This run uses the ASAP7 PDK with modified .lib files. The gates' delay, capacitance and power values were changed, so the results differ from those of the original ASAP7. The other PDK files (.lef, .gds, wire RC) are unchanged.

$ cat src/rtl/fp_addsub_param.sv
// Multi-cycle floating-point adder/subtractor with parameterised exponent and fraction widths.
// One operation in flight: IDLE -> UNPACK -> ALIGN -> ADD -> NORM -> ROUND -> DONE.
module fp_addsub_param #(
  parameter int EXP_W = 8,
  parameter int MAN_W = 23
) (
  input  logic                 clk,
  input  logic                 rst_n,
  input  logic [EXP_W+MAN_W:0] op_a,
  input  logic [EXP_W+MAN_W:0] op_b,
  input  logic                 sub,
  input  logic                 round_mode,
  input  logic                 start,
  input  logic                 ready_in,
  output logic                 ready_out,
  output logic                 valid_out,
  output logic [EXP_W+MAN_W:0] result,
  output logic [4:0]           flags
);
  localparam int E  = EXP_W;
  localparam int M  = MAN_W;
  localparam int W  = 1 + E + M;
  localparam int EW = E + 1;
  localparam int MW = M + 4;
  localparam int SW = M + 5;
  localparam int RW = EW + M;

  typedef enum logic [2:0] {IDLE, UNPACK, ALIGN, ADD, NORM, ROUND, DONE} state_t;
  state_t state, state_nxt;

  logic [W-1:0]  a_q, b_q;
  logic          sub_q, rm_q;
  logic          sa_q, sb_q;
  logic [E-1:0]  ea_q, eb_q;
  logic [M:0]    ma_q, mb_q;
  logic          sign_big_q, eff_sub_q;
  logic [E-1:0]  exp_big_q;
  logic [MW-1:0] man_big_q, man_sml_q;
  logic [SW-1:0] sum_q;
  logic [EW-1:0] exp_n_q;
  logic [MW-1:0] man_n_q;

  logic [E-1:0] ea_raw, eb_raw;
  logic [M-1:0] fa, fb;
  logic         sb_eff, a_nan, b_nan, a_inf, b_inf;

  assign ea_raw = a_q[W-2:M];
  assign eb_raw = b_q[W-2:M];
  assign fa     = a_q[M-1:0];
  assign fb     = b_q[M-1:0];
  assign sb_eff = b_q[W-1] ^ sub_q;
  assign a_nan  = (&ea_raw) && (|fa);
  assign b_nan  = (&eb_raw) && (|fb);
  assign a_inf  = (&ea_raw) && !(|fa);
  assign b_inf  = (&eb_raw) && !(|fb);

  // Pick the larger magnitude, shift the smaller right; everything shifted out folds into sticky.
  logic          a_ge, lost;
  logic [E-1:0]  e_big, e_sml;
  logic [M:0]    m_big, m_sml;
  logic [31:0]   diff, shamt;
  logic [MW-1:0] ext, mask, aligned;

  always_comb begin
    a_ge    = {ea_q, ma_q} >= {eb_q, mb_q};
    e_big   = a_ge ? ea_q : eb_q;
    e_sml   = a_ge ? eb_q : ea_q;
    m_big   = a_ge ? ma_q : mb_q;
    m_sml   = a_ge ? mb_q : ma_q;
    diff    = 32'(e_big) - 32'(e_sml);
    shamt   = (diff > 32'(M + 3)) ? 32'(M + 3) : diff;
    ext     = {m_sml, 3'b000};
    mask    = {MW{1'b1}} << shamt;
    lost    = |(ext & ~mask);
    aligned = (ext >> shamt) | MW'(lost);
  end

  logic [SW-1:0] sum_d;
  assign sum_d = eff_sub_q ? ({1'b0, man_big_q} - {1'b0, man_sml_q})
                           : ({1'b0, man_big_q} + {1'b0, man_sml_q});

  // Left shift is capped so the exponent never drops below 1; a clear hidden bit then means subnormal.
  logic [31:0]   lz, lim, sh;
  logic [MW-1:0] man_n_d;
  logic [EW-1:0] exp_n_d;

  always_comb begin
    lz = 32'(MW);
    for (int i = 0; i < MW; i++)
      if (sum_q[i]) lz = 32'(MW - 1 - i);
    lim     = 32'(exp_big_q) - 32'd1;
    sh      = (lz < lim) ? lz : lim;
    man_n_d = sum_q[MW-1:0] << sh;
    exp_n_d = EW'(32'(exp_big_q) - sh);
    if (sum_q[SW-1]) begin
      man_n_d = sum_q[SW-1:1] | MW'(sum_q[0]);
      exp_n_d = {1'b0, exp_big_q} + EW'(1);
    end else if (!man_n_d[MW-1]) begin
      exp_n_d = '0;
    end
  end

  // Rounding increments {exponent, fraction} as one field, so mantissa carry bumps the exponent.
  logic          g, r, s, inexact, up, ovf, zero_sum, sign_f, invalid;
  logic [RW-1:0] rnd_sum;
  logic [EW-1:0] exp_f;
  logic [W-1:0]  res_d;
  logic [4:0]    flg_d;

  always_comb begin
    g        = man_n_q[2];
    r        = man_n_q[1];
    s        = man_n_q[0];
    inexact  = g | r | s;
    up       = !rm_q && g && (r | s | man_n_q[3]);
    rnd_sum  = {exp_n_q, man_n_q[MW-2:3]} + RW'(up);
    exp_f    = rnd_sum[RW-1:M];
    ovf      = exp_f >= EW'({E{1'b1}});
    zero_sum = (man_n_q == '0);
    sign_f   = zero_sum ? (sa_q & sb_q) : sign_big_q;
    invalid  = a_nan | b_nan | (a_inf & b_inf & (a_q[W-1] ^ sb_eff));
    res_d    = {sign_f, exp_f[E-1:0], rnd_sum[M-1:0]};
    flg_d    = {3'b000, (exp_f == '0) && inexact, inexact};
    if (invalid) begin
      res_d = {1'b0, {E{1'b1}}, 1'b1, {(M-1){1'b0}}};
      flg_d = 5'b10000;
    end else if (a_inf) begin
      res_d = {a_q[W-1], {E{1'b1}}, {M{1'b0}}};
      flg_d = 5'b00000;
    end else if (b_inf) begin
      res_d = {sb_eff, {E{1'b1}}, {M{1'b0}}};
      flg_d = 5'b00000;
    end else if (ovf) begin
      res_d = {sign_f, {E{1'b1}}, {M{1'b0}}};
      flg_d = 5'b00101;
    end
  end

  always_ff @(posedge clk or negedge rst_n) begin
    if (!rst_n) state <= IDLE;
    else        state <= state_nxt;
  end

  always_comb begin
    state_nxt = state;
    unique case (state)
      IDLE:    if (start) state_nxt = UNPACK;
      UNPACK:  state_nxt = ALIGN;
      ALIGN:   state_nxt = ADD;
      ADD:     state_nxt = NORM;
      NORM:    state_nxt = ROUND;
      ROUND:   state_nxt = DONE;
      DONE:    if (ready_in) state_nxt = IDLE;
      default: state_nxt = IDLE;
    endcase
  end

  always_comb begin
    ready_out = (state == IDLE);
    valid_out = (state == DONE);
  end

  always_ff @(posedge clk or negedge rst_n) begin
    if (!rst_n) begin
      a_q <= '0; b_q <= '0; sub_q <= 1'b0; rm_q <= 1'b0;
      sa_q <= 1'b0; sb_q <= 1'b0; ea_q <= '0; eb_q <= '0; ma_q <= '0; mb_q <= '0;
      sign_big_q <= 1'b0; eff_sub_q <= 1'b0; exp_big_q <= '0;
      man_big_q <= '0; man_sml_q <= '0; sum_q <= '0;
      exp_n_q <= '0; man_n_q <= '0;
      result <= '0; flags <= '0;
    end else begin
      unique case (state)
        IDLE: if (start) begin
          a_q   <= op_a;
          b_q   <= op_b;
          sub_q <= sub;
          rm_q  <= round_mode;
        end
        UNPACK: begin
          sa_q <= a_q[W-1];
          sb_q <= sb_eff;
          ea_q <= (ea_raw == '0) ? E'(1) : ea_raw;
          eb_q <= (eb_raw == '0) ? E'(1) : eb_raw;
          ma_q <= {|ea_raw, fa};
          mb_q <= {|eb_raw, fb};
        end
        ALIGN: begin
          sign_big_q <= a_ge ? sa_q : sb_q;
          eff_sub_q  <= sa_q ^ sb_q;
          exp_big_q  <= e_big;
          man_big_q  <= {m_big, 3'b000};
          man_sml_q  <= aligned;
        end
        ADD:  sum_q <= sum_d;
        NORM: begin
          exp_n_q <= exp_n_d;
          man_n_q <= man_n_d;
        end
        ROUND: begin
          result <= res_d;
          flags  <= flg_d;
        end
        default: ;
      endcase
    end
  end
endmodule

$ cat config.mk
export PLATFORM = asap7
export DESIGN_NAME = fp_addsub_param
export DESIGN_NICKNAME = d
export VERILOG_FILES = /design/src/rtl/fp_addsub_param.sv
export SDC_FILE = /design/constraint.sdc
export NUM_CORES = 1
export LEC_CHECK = 0
export CAP_MARGIN = 30
export CORE_MARGIN = 0.5
export CORE_UTILIZATION = 35
export CORNER = TC
export DETAILED_ROUTE_END_ITERATION = 7
export DONT_BUFFER_PORTS = 1
export PLACE_DENSITY = 0.57
export SETUP_SLACK_MARGIN = 2.0
export SYNTH_ARGS = -nofsm -noshare
export SYNTH_HDL_FRONTEND = slang
export SYNTH_SLANG_ARGS = --single-unit
export TC_NLDM_LIB_FILES = /design/modified/asap7sc7p5t_AO_RVT_TT_nldm_211120.lib /design/modified/asap7sc7p5t_INVBUF_RVT_TT_nldm_220122.lib /design/modified/asap7sc7p5t_OA_RVT_TT_nldm_211120.lib /design/modified/asap7sc7p5t_SIMPLE_RVT_TT_nldm_211120.lib /design/modified/asap7sc7p5t_SEQ_RVT_TT_nldm_220123.lib
$ cat constraint.sdc
# times in ps, capacitances in fF
create_clock -name clk -period 1070 [get_ports clk]
set_input_delay 214 -clock clk [delete_from_list [all_inputs] [get_ports clk]]
set_output_delay 214 -clock clk [all_outputs]
set_load 2 [all_outputs]
$ cat asap7_excerpts/config.mk
# Excerpt of asap7/config.mk
# The design's config.mk overrides what is set with ?=.
export DONT_USE_CELLS          = *x1p*_ASAP7* *xp*_ASAP7*
export DONT_USE_CELLS          += SDF* ICG*
export PLACE_DENSITY ?= 0.60
export MIN_ROUTING_LAYER       ?= M2
export MIN_CLK_ROUTING_LAYER   ?= M4
export MAX_ROUTING_LAYER       ?= M7
$ cat asap7_excerpts/tech.lef
# Excerpt of asap7/lef/asap7_tech_1x_201209.lef
LAYER M1
  TYPE ROUTING ;
  DIRECTION VERTICAL ;
  PITCH 0.036 ;
  WIDTH 0.018 ;
END M1
LAYER M2
  TYPE ROUTING ;
  DIRECTION HORIZONTAL ;
  WIDTH 0.018 ;
  PITCH 0.045 0.036 ;
END M2
LAYER M3
  TYPE ROUTING ;
  DIRECTION VERTICAL ;
  PITCH 0.036 ;
  WIDTH 0.018 ;
END M3
LAYER M4
  TYPE ROUTING ;
  DIRECTION HORIZONTAL ;
  PITCH 0.048 ;
  WIDTH 0.024 ;
END M4
LAYER M5
  TYPE ROUTING ;
  DIRECTION VERTICAL ;
  PITCH 0.048 ;
  WIDTH 0.024 ;
END M5
LAYER M6
  TYPE ROUTING ;
  DIRECTION HORIZONTAL ;
  PITCH 0.064 ;
  WIDTH 0.032 ;
END M6
LAYER M7
  TYPE ROUTING ;
  DIRECTION VERTICAL ;
  PITCH 0.064 ;
  WIDTH 0.032 ;
  TYPE ROUTING ;
  DIRECTION VERTICAL ;
END M7
# Excerpt of asap7/lef/asap7sc7p5t_28_R_1x_220121a.lef
SITE asap7sc7p5t
  CLASS CORE ;
  SIZE 0.054 BY 0.270 ;
END asap7sc7p5t
$ cat asap7_excerpts/setRC.tcl
# Excerpt of asap7/setRC.tcl
# Resistance in kohm and capacitance in fF, per um of wire. Final timing uses extracted values instead.
set_layer_rc -layer M2 -resistance 4.62311E-02 -capacitance 1.84542E-01
set_layer_rc -layer M3 -resistance 3.63251E-02 -capacitance 1.53955E-01
set_layer_rc -layer M4 -resistance 2.03083E-02 -capacitance 1.89434E-01
set_layer_rc -layer M5 -resistance 1.93005E-02 -capacitance 1.71593E-01
set_layer_rc -layer M6 -resistance 1.18619E-02 -capacitance 1.76146E-01
set_layer_rc -layer M7 -resistance 1.25311E-02 -capacitance 1.47030E-01
set_wire_rc -signal -resistance 3.23151E-02 -capacitance 1.73323E-01
set_wire_rc -clock -resistance 5.13971E-02 -capacitance 1.44549E-01
$ cat asap7_excerpts/modified/cells.lib
/* Modified .lib (not the original ASAP7 values) */
/* Excerpt of the modified library that the flow read. Cells: for some kinds of gate, the type with
   the most total area after synthesis (run 1). It also covers part of the worst setup path after
   layout (run 1). Delay tables are given for some arcs of that path, cut to the rows and columns
   near its slews and loads. Of an arc's conditions, only those that set its delay on the path are
   kept. Further tables are examples, with their first few index points only. All files have the
   units and conditions of the first. Other cells, attributes and tables are omitted. */
/* /design/modified/asap7sc7p5t_AO_RVT_TT_nldm_211120.lib (modified) */
library (asap7sc7p5t_AO_RVT_TT_nldm_211120) {
  delay_model : table_lookup;
  capacitive_load_unit (1,ff);
  leakage_power_unit : "1pW";
  time_unit : "1ps";
  voltage_unit : "1V";
  nom_voltage : 0.7;
  lu_table_template (delay_template_7x7_x1) {
    variable_1 : input_net_transition;
    variable_2 : total_output_net_capacitance;
  }
  power_lut_template (power_template_7x7_x1) {
    variable_1 : input_transition_time;
    variable_2 : total_output_net_capacitance;
  }
  cell (AO21x1_ASAP7_75t_R) {
    area : 0.08748;
    leakage_power () {
      value : 103.133;
    }
    pin (Y) {
      direction : output;
      function : "(A1 * A2) + (B)";
      max_capacitance : 46.08;
      internal_power () {
        related_pin : "B";
        when : "(!A1 * !A2)";
        rise_power (power_template_7x7_x1) {
          index_1 ("5, 10");
          index_2 ("0.72, 1.44");
          values ( \
            "0.0990506, 0.103023", \
            "0.0949738, 0.0987223" \
          );
        }
      }
    }
    pin (A1) {
      direction : input;
      capacitance : 0.517103;
    }
    pin (A2) {
      direction : input;
      capacitance : 0.530119;
    }
    pin (B) {
      direction : input;
      capacitance : 0.530785;
    }
  }
  cell (AOI22x1_ASAP7_75t_R) {
    area : 0.1458;
    pin (Y) {
      direction : output;
      function : "(!A1 * !B1) + (!A1 * !B2) + (!A2 * !B1) + (!A2 * !B2)";
      max_capacitance : 46.08;
      timing () {
        related_pin : "B1";
        timing_sense : negative_unate;
        timing_type : combinational;
        when : "(!A1 * A2 * B2)";
        cell_rise (delay_template_7x7_x1) {
          index_1 ("10, 20, 40, 80");
          index_2 ("0.72, 1.44");
          values ( \
            "13.9653, 16.807", \
            "16.6124, 19.5234", \
            "20.7776, 24.1448", \
            "26.5023, 30.847" \
          );
        }
      }
    }
    pin (A1) {
      direction : input;
      capacitance : 0.996263;
    }
    pin (A2) {
      direction : input;
      capacitance : 1.12109;
    }
    pin (B1) {
      direction : input;
      capacitance : 0.909033;
    }
    pin (B2) {
      direction : input;
      capacitance : 1.04286;
    }
  }
}
/* /design/modified/asap7sc7p5t_INVBUF_RVT_TT_nldm_220122.lib (modified) */
library (asap7sc7p5t_INVBUF_RVT_TT_nldm_211120) {
  lu_table_template (delay_template_7x7_x1) {
    variable_1 : input_net_transition;
    variable_2 : total_output_net_capacitance;
  }
  cell (BUFx10_ASAP7_75t_R) {
    area : 0.20412;
    pin (Y) {
      direction : output;
      function : "A";
      max_capacitance : 368.64;
      timing () {
        related_pin : "A";
        timing_sense : positive_unate;
        timing_type : combinational;
        cell_fall (delay_template_7x7_x1) {
          index_1 ("80, 160, 320");
          index_2 ("5.76, 11.52, 23.04");
          values ( \
            "40.7761, 43.7387, 48.4308", \
            "54.1233, 57.394, 62.4766", \
            "72.1518, 75.8657, 81.5658" \
          );
        }
      }
    }
    pin (A) {
      direction : input;
      capacitance : 1.60523;
    }
  }
  cell (BUFx2_ASAP7_75t_R) {
    area : 0.0729;
    leakage_power () {
      value : 75.0343;
    }
    pin (Y) {
      direction : output;
      function : "A";
      max_capacitance : 92.16;
    }
    pin (A) {
      direction : input;
      capacitance : 0.710591;
    }
  }
  cell (INVx1_ASAP7_75t_R) {
    area : 0.04374;
    leakage_power () {
      value : 39.3923;
    }
    pin (Y) {
      direction : output;
      function : "!A";
      max_capacitance : 46.08;
      timing () {
        related_pin : "A";
        timing_sense : negative_unate;
        timing_type : combinational;
        cell_fall (delay_template_7x7_x1) {
          index_1 ("160, 320");
          index_2 ("11.52, 23.04, 46.08");
          values ( \
            "70.9395, 103.558, 160.858", \
            "96.0021, 140.47, 206.127" \
          );
        }
      }
    }
    pin (A) {
      direction : input;
      capacitance : 0.551736;
    }
  }
}
/* /design/modified/asap7sc7p5t_OA_RVT_TT_nldm_211120.lib (modified) */
library (asap7sc7p5t_OA_RVT_TT_nldm_211120) {
  lu_table_template (delay_template_7x7_x1) {
    variable_1 : input_net_transition;
    variable_2 : total_output_net_capacitance;
  }
  power_lut_template (power_template_7x7_x1) {
    variable_1 : input_transition_time;
    variable_2 : total_output_net_capacitance;
  }
  cell (OA21x2_ASAP7_75t_R) {
    area : 0.10206;
    leakage_power () {
      value : 120.919;
    }
    pin (Y) {
      direction : output;
      function : "(A1 * B) + (A2 * B)";
      max_capacitance : 92.16;
      internal_power () {
        related_pin : "B";
        when : "(!A1 * A2)";
        rise_power (power_template_7x7_x1) {
          index_1 ("5, 10");
          index_2 ("1.44, 2.88");
          values ( \
            "0.111561, 0.116952", \
            "0.109182, 0.114411" \
          );
        }
      }
    }
    pin (A1) {
      direction : input;
      capacitance : 0.582418;
    }
    pin (A2) {
      direction : input;
      capacitance : 0.614136;
    }
    pin (B) {
      direction : input;
      capacitance : 0.601287;
    }
  }
  cell (OAI21x1_ASAP7_75t_R) {
    area : 0.11664;
    pin (Y) {
      direction : output;
      function : "(!A1 * !A2) + (!B)";
      max_capacitance : 46.08;
      timing () {
        related_pin : "A2";
        timing_sense : negative_unate;
        timing_type : combinational;
        cell_rise (delay_template_7x7_x1) {
          index_1 ("20, 40");
          index_2 ("23.04, 46.08");
          values ( \
            "62.5902, 117.788", \
            "65.9699, 120.935" \
          );
        }
      }
    }
    pin (A1) {
      direction : input;
      capacitance : 1.16802;
    }
    pin (A2) {
      direction : input;
      capacitance : 1.00012;
    }
    pin (B) {
      direction : input;
      capacitance : 1.31322;
    }
  }
}
/* /design/modified/asap7sc7p5t_SIMPLE_RVT_TT_nldm_211120.lib (modified) */
library (asap7sc7p5t_SIMPLE_RVT_TT_nldm_211120) {
  lu_table_template (delay_template_7x7_x1) {
    variable_1 : input_net_transition;
    variable_2 : total_output_net_capacitance;
  }
  cell (AND2x2_ASAP7_75t_R) {
    area : 0.08748;
    leakage_power () {
      value : 103.352;
    }
    pin (Y) {
      direction : output;
      function : "(A * B)";
      max_capacitance : 92.16;
      timing () {
        related_pin : "B";
        timing_sense : positive_unate;
        timing_type : combinational;
        cell_rise (delay_template_7x7_x1) {
          index_1 ("20, 40");
          index_2 ("1.44, 2.88");
          values ( \
            "25.7764, 29.6057", \
            "31.2286, 35.1515" \
          );
        }
      }
    }
    pin (A) {
      direction : input;
      capacitance : 0.463993;
    }
    pin (B) {
      direction : input;
      capacitance : 0.505269;
    }
  }
  cell (MAJx2_ASAP7_75t_R) {
    area : 0.13122;
    leakage_power () {
      value : 214.339;
    }
    pin (Y) {
      direction : output;
      function : "(A * B) + (A * C) + (B * C)";
      max_capacitance : 92.16;
      timing () {
        related_pin : "A";
        timing_sense : positive_unate;
        timing_type : combinational;
        cell_rise (delay_template_7x7_x1) {
          index_1 ("5, 10");
          index_2 ("1.44, 2.88, 5.76");
          values ( \
            "22.4607, 26.4463, 33.2135", \
            "23.9896, 27.9673, 34.7342" \
          );
        }
      }
    }
    pin (A) {
      direction : input;
      capacitance : 0.621523;
    }
    pin (B) {
      direction : input;
      capacitance : 1.17282;
    }
    pin (C) {
      direction : input;
      capacitance : 0.99737;
    }
  }
  cell (NAND2x1_ASAP7_75t_R) {
    area : 0.08748;
    leakage_power () {
      value : 71.1637;
    }
    pin (Y) {
      direction : output;
      function : "(!A) + (!B)";
      max_capacitance : 46.08;
      timing () {
        related_pin : "B";
        timing_sense : negative_unate;
        timing_type : combinational;
        cell_fall (delay_template_7x7_x1) {
          index_1 ("10, 20");
          index_2 ("0.72, 1.44, 2.88");
          values ( \
            "8.06229, 10.1718, 14.2704", \
            "10.1136, 12.9777, 17.5682" \
          );
        }
      }
    }
    pin (A) {
      direction : input;
      capacitance : 1.11891;
    }
    pin (B) {
      direction : input;
      capacitance : 1.11907;
    }
  }
  cell (NOR2x1_ASAP7_75t_R) {
    area : 0.08748;
    leakage_power () {
      value : 82.0628;
    }
    pin (Y) {
      direction : output;
      function : "(!A * !B)";
      max_capacitance : 46.08;
      timing () {
        related_pin : "A";
        timing_sense : negative_unate;
        timing_type : combinational;
        cell_fall (delay_template_7x7_x1) {
          index_1 ("20, 40, 80");
          index_2 ("1.44, 2.88, 5.76, 11.52");
          values ( \
            "14.4556, 18.7415, 26.984, 43.4185", \
            "19.3511, 24.6972, 33.2504, 49.9673", \
            "25.8795, 33.2626, 44.733, 62.7332" \
          );
        }
      }
    }
    pin (A) {
      direction : input;
      capacitance : 1.30177;
    }
    pin (B) {
      direction : input;
      capacitance : 1.32233;
    }
  }
  cell (OR2x2_ASAP7_75t_R) {
    area : 0.08748;
    pin (Y) {
      direction : output;
      function : "(A) + (B)";
      max_capacitance : 92.16;
      timing () {
        related_pin : "B";
        timing_sense : positive_unate;
        timing_type : combinational;
        cell_fall (delay_template_7x7_x1) {
          index_1 ("10, 20, 40");
          index_2 ("1.44, 2.88");
          values ( \
            "25.7856, 29.4491", \
            "29.2342, 32.8983", \
            "35.5947, 39.3138" \
          );
        }
      }
    }
    pin (A) {
      direction : input;
      capacitance : 0.663799;
    }
    pin (B) {
      direction : input;
      capacitance : 0.682201;
    }
  }
  cell (OR3x1_ASAP7_75t_R) {
    area : 0.08748;
    leakage_power () {
      value : 97.7986;
    }
    pin (Y) {
      direction : output;
      function : "(A) + (B) + (C)";
      max_capacitance : 46.08;
    }
    pin (A) {
      direction : input;
      capacitance : 0.774877;
    }
    pin (B) {
      direction : input;
      capacitance : 0.724511;
    }
    pin (C) {
      direction : input;
      capacitance : 0.724886;
    }
  }
  cell (TIEHIx1_ASAP7_75t_R) {
    area : 0.04374;
    leakage_power () {
      value : 0.552405;
    }
    pin (H) {
      direction : output;
      function : "1";
    }
  }
  cell (XNOR2x2_ASAP7_75t_R) {
    area : 0.16038;
    leakage_power () {
      value : 184.499;
    }
    pin (Y) {
      direction : output;
      function : "(A * B) + (!A * !B)";
      max_capacitance : 92.16;
      timing () {
        related_pin : "B";
        timing_sense : positive_unate;
        timing_type : combinational;
        when : "A";
        cell_rise (delay_template_7x7_x1) {
          index_1 ("10, 20");
          index_2 ("1.44, 2.88, 5.76, 11.52");
          values ( \
            "16.4622, 19.0641, 23.5272, 31.7088", \
            "18.7446, 21.3324, 25.7912, 33.9711" \
          );
        }
      }
    }
    pin (A) {
      direction : input;
      capacitance : 0.855936;
    }
    pin (B) {
      direction : input;
      capacitance : 0.827506;
    }
  }
}
/* /design/modified/asap7sc7p5t_SEQ_RVT_TT_nldm_220123.lib (modified) */
library (asap7sc7p5t_SEQ_RVT_TT_nldm_220123) {
  lu_table_template (delay_template_7x7) {
    variable_1 : input_net_transition;
    variable_2 : total_output_net_capacitance;
  }
  power_lut_template (passive_power_template_7x1) {
    variable_1 : input_transition_time;
  }
  cell (DFFASRHQNx1_ASAP7_75t_R) {
    area : 0.37908;
    leakage_power () {
      value : 239.501;
    }
    pin (QN) {
      direction : output;
      function : "IQN";
      max_capacitance : 46.08;
      timing () {
        related_pin : "CLK";
        timing_sense : non_unate;
        timing_type : rising_edge;
        cell_rise (delay_template_7x7) {
          index_1 ("5, 10, 20");
          index_2 ("11.52, 23.04");
          values ( \
            "63.0661, 91.1285", \
            "64.1214, 92.1832", \
            "66.1826, 94.1492" \
          );
        }
      }
    }
    pin (CLK) {
      direction : input;
      capacitance : 0.41198;
      internal_power () {
        when : "(!D * !RESETN * !SETN * !QN)";
        rise_power (passive_power_template_7x1) {
          index_1 ("5, 10");
          values ( \
            "0.178899, 0.176952" \
          );
        }
      }
    }
    pin (D) {
      direction : input;
      capacitance : 0.499894;
    }
    pin (RESETN) {
      direction : input;
      capacitance : 0.658413;
    }
    pin (SETN) {
      direction : input;
      capacitance : 0.960711;
    }
    ff (IQN,IQNN) {
      clear : "!SETN";
      clocked_on : "CLK";
      next_state : "!D";
      preset : "!RESETN";
    }
  }
}
Results with the modified .lib:
Use of the excerpt's cells after synthesis (run 1)
cells by type
  cell type         count  total area (um^2)
  DFFASRHQNx1       296    112.208
  AO21x1            256    22.395
  OA21x2            157    16.023
  NAND2x1           164    14.347
  XNOR2x2           82     13.151
  BUFx2             167    12.174
  AND2x2            125    10.935
  OR3x1             122    10.673
  NOR2x1            108    9.448
  INVx1             181    7.917
  MAJx2             43     5.642
  OAI21x1           45     5.249
  OR2x2             56     4.899
  AOI22x1           29     4.228
  TIEHIx1           1      0.044
  other types (31)  598    73.789
  total             2430   323.122

Worst setup path after layout (run 1), arc by arc
Loads are pin plus wire capacitance. Wire resistance can move a delay away from a plain table lookup.

start of the path
  path type = reg-to-reg
  clock arrival at the launching flip-flop = 86.6 ps

arcs
  cell type    arc      edges       wire delay to the input (ps)  slew at the input (ps)  fanout  output load (fF)  cell delay (ps)  arrival at the output (ps)
  DFFASRHQNx1  CLK->QN  rise->rise  0.0                           19.5                    13      12.44             67.7             154.3
  AND3x1       A->Y     rise->rise  0.8                           75.4                    3       2.59              49.0             204.1
  AND2x2       B->Y     rise->rise  0.1                           32.2                    2       1.66              29.6             233.9
  XNOR2x2      B->Y     rise->rise  0.2                           15.0                    3       2.96              20.2             254.3
  NAND2x1      B->Y     rise->fall  0.3                           13.5                    1       0.73              8.8              263.4
  OR2x2        B->Y     fall->fall  0.1                           13.7                    1       0.81              25.4             288.9
  AOI211x1     A1->Y    fall->rise  0.1                           10.3                    2       1.29              18.0             306.9
  AND4x1       C->Y     rise->rise  0.1                           28.0                    2       2.13              43.6             350.6
  NOR2x1       A->Y     rise->fall  0.1                           29.1                    4       3.92              24.4             375.1
  AND2x2       A->Y     fall->fall  0.2                           31.0                    7       6.08              40.5             415.7
  OAI21x1      A2->Y    fall->rise  0.5                           28.1                    31      29.50             75.3             491.5
  INVx1        A->Y     rise->fall  8.9                           173.5                   18      14.57             80.6             580.9
  BUFx10       A->Y     fall->fall  3.5                           106.3                   20      19.86             49.9             634.4
  OR3x1        A->Y     fall->fall  5.2                           29.8                    1       1.47              38.6             678.1
  OAI21x1      B->Y     fall->rise  0.1                           18.7                    2       1.99              8.2              686.4
  AO221x1      B2->Y    rise->rise  0.1                           29.8                    1       1.85              33.6             720.2
  AOI221x1     C->Y     rise->fall  0.4                           26.1                    10      8.53              55.2             775.8
  OR4x1        C->Y     fall->fall  2.4                           145.7                   1       1.06              62.3             840.5
  AOI22x1      B1->Y    fall->rise  0.1                           20.5                    1       0.61              16.3             856.8

end of the path
  arrival time = 856.9 ps
  data required time = 1138.9 ps
  slack = 282.0 ps

Results with the modified .lib:
==> impl_results.md, run 1 <==
* H-tree Lvls at 1
* Critical path type: register to register
* Placed cell areas at around 330 µm²
* Worst EP required at ~1100 ps
* Total gr overflow at 0
* FF-to-FF setup slack at 282 ps
* Post-CTS Resized at 0
* Post-synthesis sequential area ratio at around a third
* Area of the multi-input gates at 191 µm²
* Area Growth Syn to Fin at 5.66%
* DRT Pass-1 Iters at 5
* Cell area after synthesis at 323 µm²
* First-pass GRT wire length at about 12 mm
* Max incr delay on CP at 81 ps
* Endpoints failing hold at 0
* Fmax at ~1300 MHz
* Max-slew violations at 0
* Most frequent cells in the layout: DFFASRHQNx1 (296), TIEHIx1 (296), AO21x1 (255)
* Initial Util at 35.3%
* Die height at between 30 and 40 µm
* Layout cell share with drive strength beyond 1 at 27.3%
* Mean Syn Cell Area at 0.133 µm²
* Hold_buf cts at 0
* Core Box Area at 916 µm²
* Yosys cell types at 46
* Clock Latency Late Sink at 88 ps
* Vias in the first global route at around 21,000
* Fin worst setup slack at 282 ps
* Final setup fails at 0
* Final net count at around 2,700
* Total GRT Usage at a little under a tenth
* Startpoint types: register
* Worst-Margin Slew at roughly 300 ps
* Core Util, Final at between 30% and 40%
* Die area at 985 µm²
* TritonCTS buffer count at 16
* Vias at 24,100
* Fill count at between 4,000 and 5,000
* Worst Path Arrival at around 860 ps
* Placer's final routability congestion estimate at between 0.5 and 0.6
* Final min period at 788 ps
* Max Cap Viol at 0
* Run status: finished, final reports clean
* # Post-CTS Setup Buffers at 0
* DP Wirelength at roughly 6.1 mm
* Worst reg2reg path startpoint: exp_big_q[0]
* RSZ-0062 raised after global routing: false
* IO Pins at roughly 110
* Clk root buf: BUFx8
* DR iter-0 viols at 714
* Detail Route Antenna Nets at 0
* CTS tree: done
* Largest net degree at the start of global routing at 213
* Num Clock Sinks at 296
* Synth Instances at ~2,400
* Rows at 112
* Ant diodes at 0
* Design Area, Final at 341 µm²
* DRC viols at 0
* Max stage delay cell, worst path: INVx1
* HP Start: result[27]
* DR WL/cell at around 2.8 µm
* Synthesis-stage register bit count at approximately 300
* CP Cell Sequence: AND3x1 -> AND2x2 -> XNOR2x2 -> NAND2x1 -> OR2x2 -> AOI211x1 -> AND4x1 -> NOR2x1 -> AND2x2 -> OAI21x1 -> INVx1 -> BUFx10 -> OR3x1 -> OAI21x1 -> AO221x1 -> AOI221x1 -> OR4x1 -> AOI22x1
* Warnings, synthesis at 1
* Vias per cell at 8.35
* Layout Skew at ~11 ps
* WL final at between 8 and 9 mm
* Maximum fanout along the worst path at 31
* Relative slew slack at around 3.4%
* # port buffers at 0
* Setup crit start: exp_big_q[0]
* Clock buffer depth at 3
* Register area at ~110 µm²
* Die width at 31.4 µm
* Setup WS pre-CTS at 282 ps
* Final setup TNS at 0 ps
* Critical Path Sink Type: register
* Final period util at between 70% and 80%
* Clk slew on worst S/H paths at a little under 20 ps
* Worst min path class: register to register
cell usage after synthesis, drive strengths merged:
master	instances	share of area, %
AND2	125	3.4
AND3	87	2.4
AND4	32	1.0
AND5	17	0.61
AO21	256	6.9
AO211	9	0.65
AO22	17	0.69
AO221	24	1.1
AO222	2	0.11
AO31	4	0.29
AO32	29	1.0
AOI21	85	3.1
AOI211	15	0.81
AOI22	29	1.3
AOI221	7	0.44
BUF	168	3.8
DFFASRHQN	296	35
FA	3	0.19
INV	182	2.5
MAJ	43	1.7
NAND2	165	4.5
NAND3	3	0.15
NOR2	108	2.9
NOR3	4	0.20
OA21	157	5.0
OA211	132	4.8
OA22	11	0.50
OA221	2	0.14
OA222	6	0.32
OA31	5	0.34
OA33	1	0.045
OAI21	45	1.6
OAI22	16	0.72
OR2	56	1.5
OR3	122	3.3
OR4	43	1.4
OR5	12	0.43
TIEHI	1	0.014
TIELO	1	0.014
XNOR2	83	4.1
XOR2	27	1.3
cell type report:
class,count,area share (%)
inverter,182,2.34
multi-input combinational,1782,55.8
tie,297,3.80
clock buffer,20,1.58
timing repair buffer,17,0.709
clock inverter,8,0.478
sequential,296,32.9
tap,281,2.40
per-layer routing:
| layer | share of wire [%] | routed length, µm | GRT usage, % | vias up |
|---|---|---|---|---|
| M7 | 0 | 0 | 0 | - |
| M2 | 38 | 3040 | 22.6 | 13800 |
| M5 | 2.5 | 199 | 1.55 | 2 |
| M1 | - | - | - | 8702 |
| M3 | 51 | 4150 | 20.2 | 1370 |
| M6 | 0 | 0 | 0 | 0 |
| M4 | 8.5 | 690 | 1.82 | 157 |
critical path, delay by kind of cell, from the launching register on:
family,cells,cell delay (ps)
simple gates,9,322
compound gates,6,207
buf+inv,2,130
flops,1,68
xor+xnor,1,20
kinds of logic (layout without fill, tap and decap cells):
kind of cell	Yosys count	after routing	synth area share, %
DFF	296	296	34.7
and+or+nand+nor	774	774	21.7
xor gates and xnor gates	110	110	5.46
AOI/OAI and AO/OA	852	852	29.8
adders and majority gates	46	46	1.94
buffers and inverters	350	227	6.26
other	2	297	0.0271
state kept, by name, summed over array words and instances, names as in the netlist, 9 cells and up:
| register | flops |
|---|---|
| exp_n_q | 9 |
| man_sml_q | 27 |
| man_n_q | 27 |
| b_q | 32 |
| sum_q | 28 |
| a_q | 32 |
| mb_q | 24 |
| result | 32 |
| ma_q | 24 |
| man_big_q | 24 |
through the flow:
step | std cells | hold slack (ps)
2_1_floorplan | 2725 | 35.5
3_3_place_gp | 2852 | 37.4
3_5_place_dp | 2853 | 37.5
4_1_cts | 2881 | 37.2
5_1_grt | 2883 | 38.6
6_report | 2883 | 37.3
final timing paths:
| kind | end | cells past startpoint |
|---|---|---|
| worst max-delay path | exp_n_q[8] | 18 |
| worst min-delay path | result[27] | 1 |
| worst max register to register | exp_n_q[8] | 18 |
| worst min register to register | result[27] | 1 |
| max in group asynchronous | man_big_q[20] | 2 |
| min in group asynchronous | result[12] | 0 |
Power of run 1 is not shown: default switching activity piles up to over one toggle a cycle in this logic, so the estimate is an artifact.
==> inputs of run 2 (changes only) <==
--- a/config.mk
+++ b/config.mk
@@ -11,7 +11,7 @@
 export CORNER = TC
 export DETAILED_ROUTE_END_ITERATION = 7
 export DONT_BUFFER_PORTS = 1
-export PLACE_DENSITY = 0.57
+export PLACE_DENSITY = 0.59
 export SETUP_SLACK_MARGIN = 2.0
 export SYNTH_ARGS = -nofsm -noshare
 export SYNTH_HDL_FRONTEND = slang
==> constraint.sdc (replaced) <==
# times in ps, capacitances in fF
create_clock -name clk -period 640 [get_ports clk]
set_input_delay 128 -clock clk [delete_from_list [all_inputs] [get_ports clk]]
set_output_delay 128 -clock clk [all_outputs]
set_load 2 [all_outputs]
Results with the modified .lib:
==> impl_results.md, run 2 (synthesis gave the netlist of run 1 again) <==
* Relative slew slack at -4.03% (was 3.41%)
* Setup WS pre-CTS at 13.6 ps (was 282 ps)
* Detail Route Antenna Nets at 0 (unchanged)
* Fmax at 1610 MHz (was 1270 MHz)
* IO Pins at 109 (unchanged)
* Max incr delay on CP at 59 ps (was 81 ps)
* DP Wirelength at 6.10 mm (was 6.08 mm)
* Max stage delay cell, worst path: OR5x1 (was INVx1)
* DR iter-0 viols at 691 (was 714)
* Register area at 112 µm² (unchanged)
* Final period util at 96.8% (was 73.6%)
* Clk root buf: BUFx8 (unchanged)
* Clk slew on worst S/H paths at 17 ps (was 19 ps)
* Worst Path Buf+Inv at 2 (unchanged)
* Clock Latency Late Sink at 87 ps (was 88 ps)
* Largest net degree at the start of global routing at 297 (was 213)
* Total gr overflow at 0 (unchanged)
* Layout cell share with drive strength beyond 1 at 28.7% (was 27.3%)
* R2R depth at 17 (was 18)
* Failing checks: max-slew violations
* Fin worst setup slack at 20.5 ps (was 282 ps)
* Design Area, Final at 345 µm² (was 341 µm²)
* H-tree Lvls at 1 (unchanged)
* Vias in the first global route at 21,100 (was 20,600)
* Critical Path Sink Type: register (unchanged)
* Final min period at 620 ps (was 788 ps)
* CTS tree: done (unchanged)
* DRC viols at 0 (unchanged)
* DRT Pass-1 Iters at 4 (was 5)
* DR WL/cell at 2.73 µm (was 2.81 µm)
* RSZ-0062 raised after global routing: false (unchanged)
* First-pass GRT wire length at 12.0 mm (was 12.1 mm)
* Reg-to-reg endpoint: result[22] (was exp_n_q[8])
* WL final at 8.02 mm (was 8.09 mm)
* Vias per cell at 8.25 (was 8.35)
* Endpoints failing hold at 0 (unchanged)
* Final setup fails at 0 (unchanged)
* Vias at 24,200 (was 24,100)
* Top flop regs: a_q (32), b_q (32), result (32) (unchanged)
* Final net count at 2,721 (was 2,665)
* Area Growth Syn to Fin at 6.79% (was 5.66%)
* Worst reg2reg path startpoint: man_n_q[2] (was exp_big_q[0])
* Worst EP required at 711 ps (was 1139 ps)
* Worst Path Arrival at 691 ps (was 857 ps)
* Total GRT Usage at 9.41% (was 9.51%)
* Clock buffer depth at 3 (unchanged)
* Ant diodes at 0 (unchanged)
* Placer's final routability congestion estimate at 0.593 (was 0.595)
* Fill count at 4,436 (was 4,406)
* Max-slew violations at 24 (was 0)
* Core Box Area at 916 µm² (unchanged)
* Core Util, Final at 37.7% (was 37.3%)
* Die height at 31.4 µm (unchanged)
* Final setup TNS at 0 ps (unchanged)
* Area of the multi-input gates at 191 µm² (about the same)
* Placed cell areas at 339 µm² (was 334 µm²)
* CP Cell Sequence: INVx2 -> NAND2x2 -> OR4x1 -> OR3x1 -> OR3x2 -> OR4x1 -> OR3x1 -> OR3x1 -> OR2x2 -> OR5x1 -> OR3x1 -> XNOR2x1 -> OR4x1 -> AND2x4 -> INVx1 -> OR4x1 -> AOI22x1 (was AND3x1 -> AND2x2 -> XNOR2x2 -> NAND2x1 -> OR2x2 -> AOI211x1 -> AND4x1 -> NOR2x1 -> AND2x2 -> OAI21x1 -> INVx1 -> BUFx10 -> OR3x1 -> OAI21x1 -> AO221x1 -> AOI221x1 -> OR4x1 -> AOI22x1)
* Run status: finished with violations (was finished, final reports clean)
* Wire length on M4 at 621 µm (was 690 µm)
* Die width at 31.4 µm (unchanged)
* Layout Skew at 11.6 ps (was 10.7 ps)
* Critical path type: register to register (unchanged)
* Initial Util at 35.3% (unchanged)
* Worst-Margin Slew at 333 ps (was 309 ps)
* TritonCTS buffer count at 15 (was 16)
* Num Clock Sinks at 296 (unchanged)
* Most frequent cells in the layout: DFFASRHQNx1 (296), TIEHIx1 (296), AO21x1 (255) (unchanged)
* Max Cap Viol at 0 (unchanged)
* # port buffers at 0 (unchanged)
* Top delay family on crit path: simple AND/OR/NAND/NOR gates (unchanged)
* Die area at 985 µm² (unchanged)
* Hold_buf cts at 0 (unchanged)
* Wl on M2 at 3.00 mm (was 3.04 mm)
* Startpoint types: register (unchanged)
* Rows at 112 (unchanged)
* FF-to-FF setup slack at 20 ps (was 282 ps)
* M3 wire length at 4.24 mm (was 4.15 mm)
* Worst min path class: primary input to async pin (was register to register)
* Maximum fanout along the worst path at 10 (was 31)
[run 2: changes by cell type in the layout (fill, tap and decap cells not counted), moves of 2 or more]
cell     before  now
BUFx3        14   62
BUFx6f        2   11
BUFx16f      14   12
BUFx10        2    0
INVx5         2    0
[run 2: worst max-delay path by stage]
stage | from | to | depth (start not counted)
CTS | man_n_q[2] | result[22] | 17
detailed placement | man_n_q[2] | result[22] | 17
floorplan | man_n_q[2] | result[6] | 17
global placement | man_n_q[2] | result[22] | 17
finish | man_n_q[2] | result[22] | 17
global route | man_n_q[2] | result[22] | 17
[run 2: cell type report]
class,instances,share of cell area [%]
multi-input combinational,1782,55.3
sequential,296,32.5
tie,297,3.76
tap,281,2.37
inverter,182,2.31
timing repair buffer,74,2.31
clock buffer,17,1.32
clock inverter,5,0.148
[run 2: timing repair]
action	CTS	global route
setup buffers	0	1
setup endpoints to repair	0	3
resized for setup	0	1
[run 2: through the flow]
stage,hold slack [ps],cells
floorplan,35.5,2725
global route,23.2,2934
CTS,25.9,2930
finish,29.7,2934
detailed placement,37.7,2908
global placement,37.2,2908
[run 2: layer usage]
layer / share of wire [%] / GRT usage [%]
M6: 0 / 0
M7: 0 / 0
M4: 7.7 / 1.57
M3: 53 / 20.6
M2: 37 / 22.0
M5: 1.9 / 1.31
Power of run 2 is left out for the same reason.
==> inputs of run 3 (changes only) <==
--- a/config.mk
+++ b/config.mk
@@ -5,6 +5,7 @@
 export SDC_FILE = /design/constraint.sdc
 export NUM_CORES = 1
 export LEC_CHECK = 0
+export ABC_AREA = 1
 export CAP_MARGIN = 30
 export CORE_MARGIN = 0.5
 export CORE_UTILIZATION = 35
@@ -12,7 +13,6 @@
 export DETAILED_ROUTE_END_ITERATION = 7
 export DONT_BUFFER_PORTS = 1
 export PLACE_DENSITY = 0.59
-export SETUP_SLACK_MARGIN = 2.0
 export SYNTH_ARGS = -nofsm -noshare
 export SYNTH_HDL_FRONTEND = slang
 export SYNTH_SLANG_ARGS = --single-unit
Results with the modified .lib:
==> impl_results.md, run 3 <==
* Run status: finished, final reports clean (was finished with violations)
* Total GRT Usage at 8.75% (was 9.41%)
* Die area at 1040 µm² (was 985 µm²)
* Asr flop ratio synth at 100% (unchanged)
* Leading post-synthesis cells by cell area: DFFASRHQNx1 (33%), OAI21x1 (11%), AO21x1 (9.3%), NOR2x1 (9.1%), INVx1 (6.8%) (was DFFASRHQNx1 (35%), AO21x1 (6.9%), OA21x2 (5.0%), OA211x2 (4.8%), NAND2x1 (4.4%))
* # Post-CTS Setup Buffers at 0 (unchanged)
* Worst reg2reg path startpoint: ma_q[10] (was man_n_q[2])
* First-pass GRT wire length at 11.7 mm (was 12.0 mm)
* H-tree Lvls at 1 (unchanged)
* Final period util at 95.6% (was 96.8%)
* Count leader, synth: INVx1 (was DFFASRHQNx1)
* FF-to-FF setup slack at 28 ps (was 20 ps)
* R2R depth at 28 (was 17)
* Initial Util at 35.2% (was 35.3%)
* Most frequent cells in the layout: INVx1 (531), AO21x1 (363), NOR2x1 (355) (was DFFASRHQNx1 (296), TIEHIx1 (296), AO21x1 (255))
* Most common cell after layout, fill and taps aside: INVx1
* Synth Instances at 2,854 (was 2,430)
* Clk slew on worst S/H paths at 25 ps (was 17 ps)
* Die width at 32.2 µm (was 31.4 µm)
* CP most frequent cell: OAI21x1
* Synth cell count leaders: INVx1 (528), AO21x1 (363), NOR2x1 (355), OAI21x1 (332), DFFASRHQNx1 (296) (was DFFASRHQNx1 (296), AO21x1 (256), INVx1 (181), BUFx2 (167), NAND2x1 (164))
* Warnings, synthesis at 1 (unchanged)
* Cell area after synthesis at 340 µm² (was 323 µm²)
* Worst min path class: primary input to async pin (unchanged)
* Startpoint types: register (unchanged)
* TritonCTS buffer count at 15 (unchanged)
* Worst-Margin Slew at 278 ps (was 333 ps)
* Detail Route Antenna Nets at 0 (unchanged)
* Max-slew violations at 0 (was 24)
* Yosys top cell area share at 33.0% (was 34.7%)
* Relative slew slack at 13.2% (was -4.03%)
* Num Clock Sinks at 296 (unchanged)
* Final net count at 3,141 (was 2,721)
* Max incr delay on CP at 42 ps (was 59 ps)
* DR WL/cell at 2.26 µm (was 2.73 µm)
* Rows at 115 (was 112)
* Fmax at 1630 MHz (was 1610 MHz)
* Yosys cell types at 51 (was 46)
* Post-CTS Resized at 0 (unchanged)
* WL final at 7.61 mm (was 8.02 mm)
* RSZ-0062 raised after global routing: false (unchanged)
* Layout cell share with drive strength beyond 1 at 13.1% (was 28.7%)
* Mean Syn Cell Area at 0.119 µm² (was 0.133 µm²)
* DRC viols at 0 (unchanged)
* Placer's final routability congestion estimate at 0.587 (was 0.593)
* Vias in the first global route at 21,200 (was 21,100)
* IO Pins at 109 (unchanged)
* Synth area leader: DFFASRHQNx1 (unchanged)
* Top flop regs: a_q (32), b_q (32), result (32) (unchanged)
* Clk root buf: BUFx8 (unchanged)
* Clock Latency Late Sink at 88 ps (was 87 ps)
* DRT Pass-1 Iters at 4 (unchanged)
* DR iter-0 viols at 572 (was 691)
* Worst Path Arrival at 677 ps (was 691 ps)
* Post-synthesis sequential area ratio at 33.0% (was 34.7%)
* DP Wirelength at 5.98 mm (was 6.10 mm)
* Largest net degree at the start of global routing at 297 (unchanged)
* Max Cap Viol at 0 (unchanged)
* Max stage delay cell, worst path: DFFASRHQNx1 (was OR5x1)
* Maximum fanout along the worst path at 26 (was 10)
* Reg-to-reg endpoint: man_sml_q[12] (was result[22])
* Synthesis-stage register bit count at 296 (unchanged)
* Core Box Area at 966 µm² (was 916 µm²)
* Hold_buf cts at 0 (unchanged)
* Design Area, Final at 361 µm² (was 345 µm²)
* Layout Skew at 12.9 ps (was 11.6 ps)
* Final min period at 612 ps (was 620 ps)
* Critical Path Sink Type: register (unchanged)
* Worst EP required at 705 ps (was 711 ps)
* Placed cell areas at 355 µm² (was 339 µm²)
* Vias at 24,300 (was 24,200)
* Vias per cell at 7.22 (was 8.25)
* Total gr overflow at 0 (unchanged)
* Final setup TNS at 0 ps (unchanged)
* Ys flop type: DFFASRHQNx1 (unchanged)
* # port buffers at 0 (unchanged)
* Core Util, Final at 37.4% (was 37.7%)
* Ant diodes at 0 (unchanged)
* Endpoints failing hold at 0 (unchanged)
* Area Growth Syn to Fin at 6.02% (was 6.79%)
* Clock buffer depth at 3 (unchanged)
* Die height at 32.2 µm (was 31.4 µm)
* CTS tree: done (unchanged)
* Final setup fails at 0 (unchanged)
* Critical path type: register to register (unchanged)
==> run 3: worst max path at each step <==
stage	from	to	slack, ps	cells after the start
2_1_floorplan	exp_big_q[0]	exp_n_q[6]	124	21
5_1_grt	ma_q[11]	man_sml_q[0]	13	33
3_3_place_gp	eb_q[4]	man_sml_q[18]	57	26
4_1_cts	ma_q[11]	man_sml_q[12]	40	29
3_5_place_dp	eb_q[4]	man_sml_q[18]	50	26
6_report	ma_q[10]	man_sml_q[12]	28	28
==> run 3: final cells by class <==
| cell class | instances | area, µm² |
|---|---|---|
| multi-input combinational | 1874 | 193 |
| timing repair buffer | 36 | 4.61 |
| sequential | 296 | 112 |
| clock inverter | 4 | 0.452 |
| tie | 297 | 13.0 |
| clock buffer | 19 | 4.87 |
| fill | 4917 | 605 |
| tap | 288 | 8.40 |
| inverter | 548 | 24.3 |
==> run 3: per-stage QoR <==
stage          hold WS (ps)  setup WS (ps)  std cells
2_1_floorplan          32.3            124       3149
3_3_place_gp           33.8           56.6       3336
3_5_place_dp           33.8           50.1       3337
4_1_cts                29.4           40.4       3360
5_1_grt                23.1           12.7       3362
6_report               30.2           28.3       3362
==> run 3: critical path, delay by kind of cell, from the launching register on <==
family	cells	cell delay (ps)
buffers and inverters	6	95
AO/OA/AOI/OAI	12	190
flip-flops	1	42
XOR/XNOR	1	31
AND/OR/NAND/NOR	9	203
==> run 3: kinds of logic after synthesis <==
group           synth area share, %
fa+ha+maj                     0.527
simple gates                   21.6
compound gates                 30.4
xor+xnor                       4.15
flops                          33.0
buf+inv                        10.3
other cells                  0.0257
==> run 3: routing by layer <==
layer	vias up	wire length [µm]	part of all wire (%)	global-route usage (%)
M7	-	0	0	0
M3	1010	3740	49	17.5
M4	95	487	6.4	1.07
M2	13800	3270	43	23.0
M1	9365	-	-	-
M6	0	0	0	0
M5	0	114	1.5	1.00
Power of run 3 is left out for the same reason.
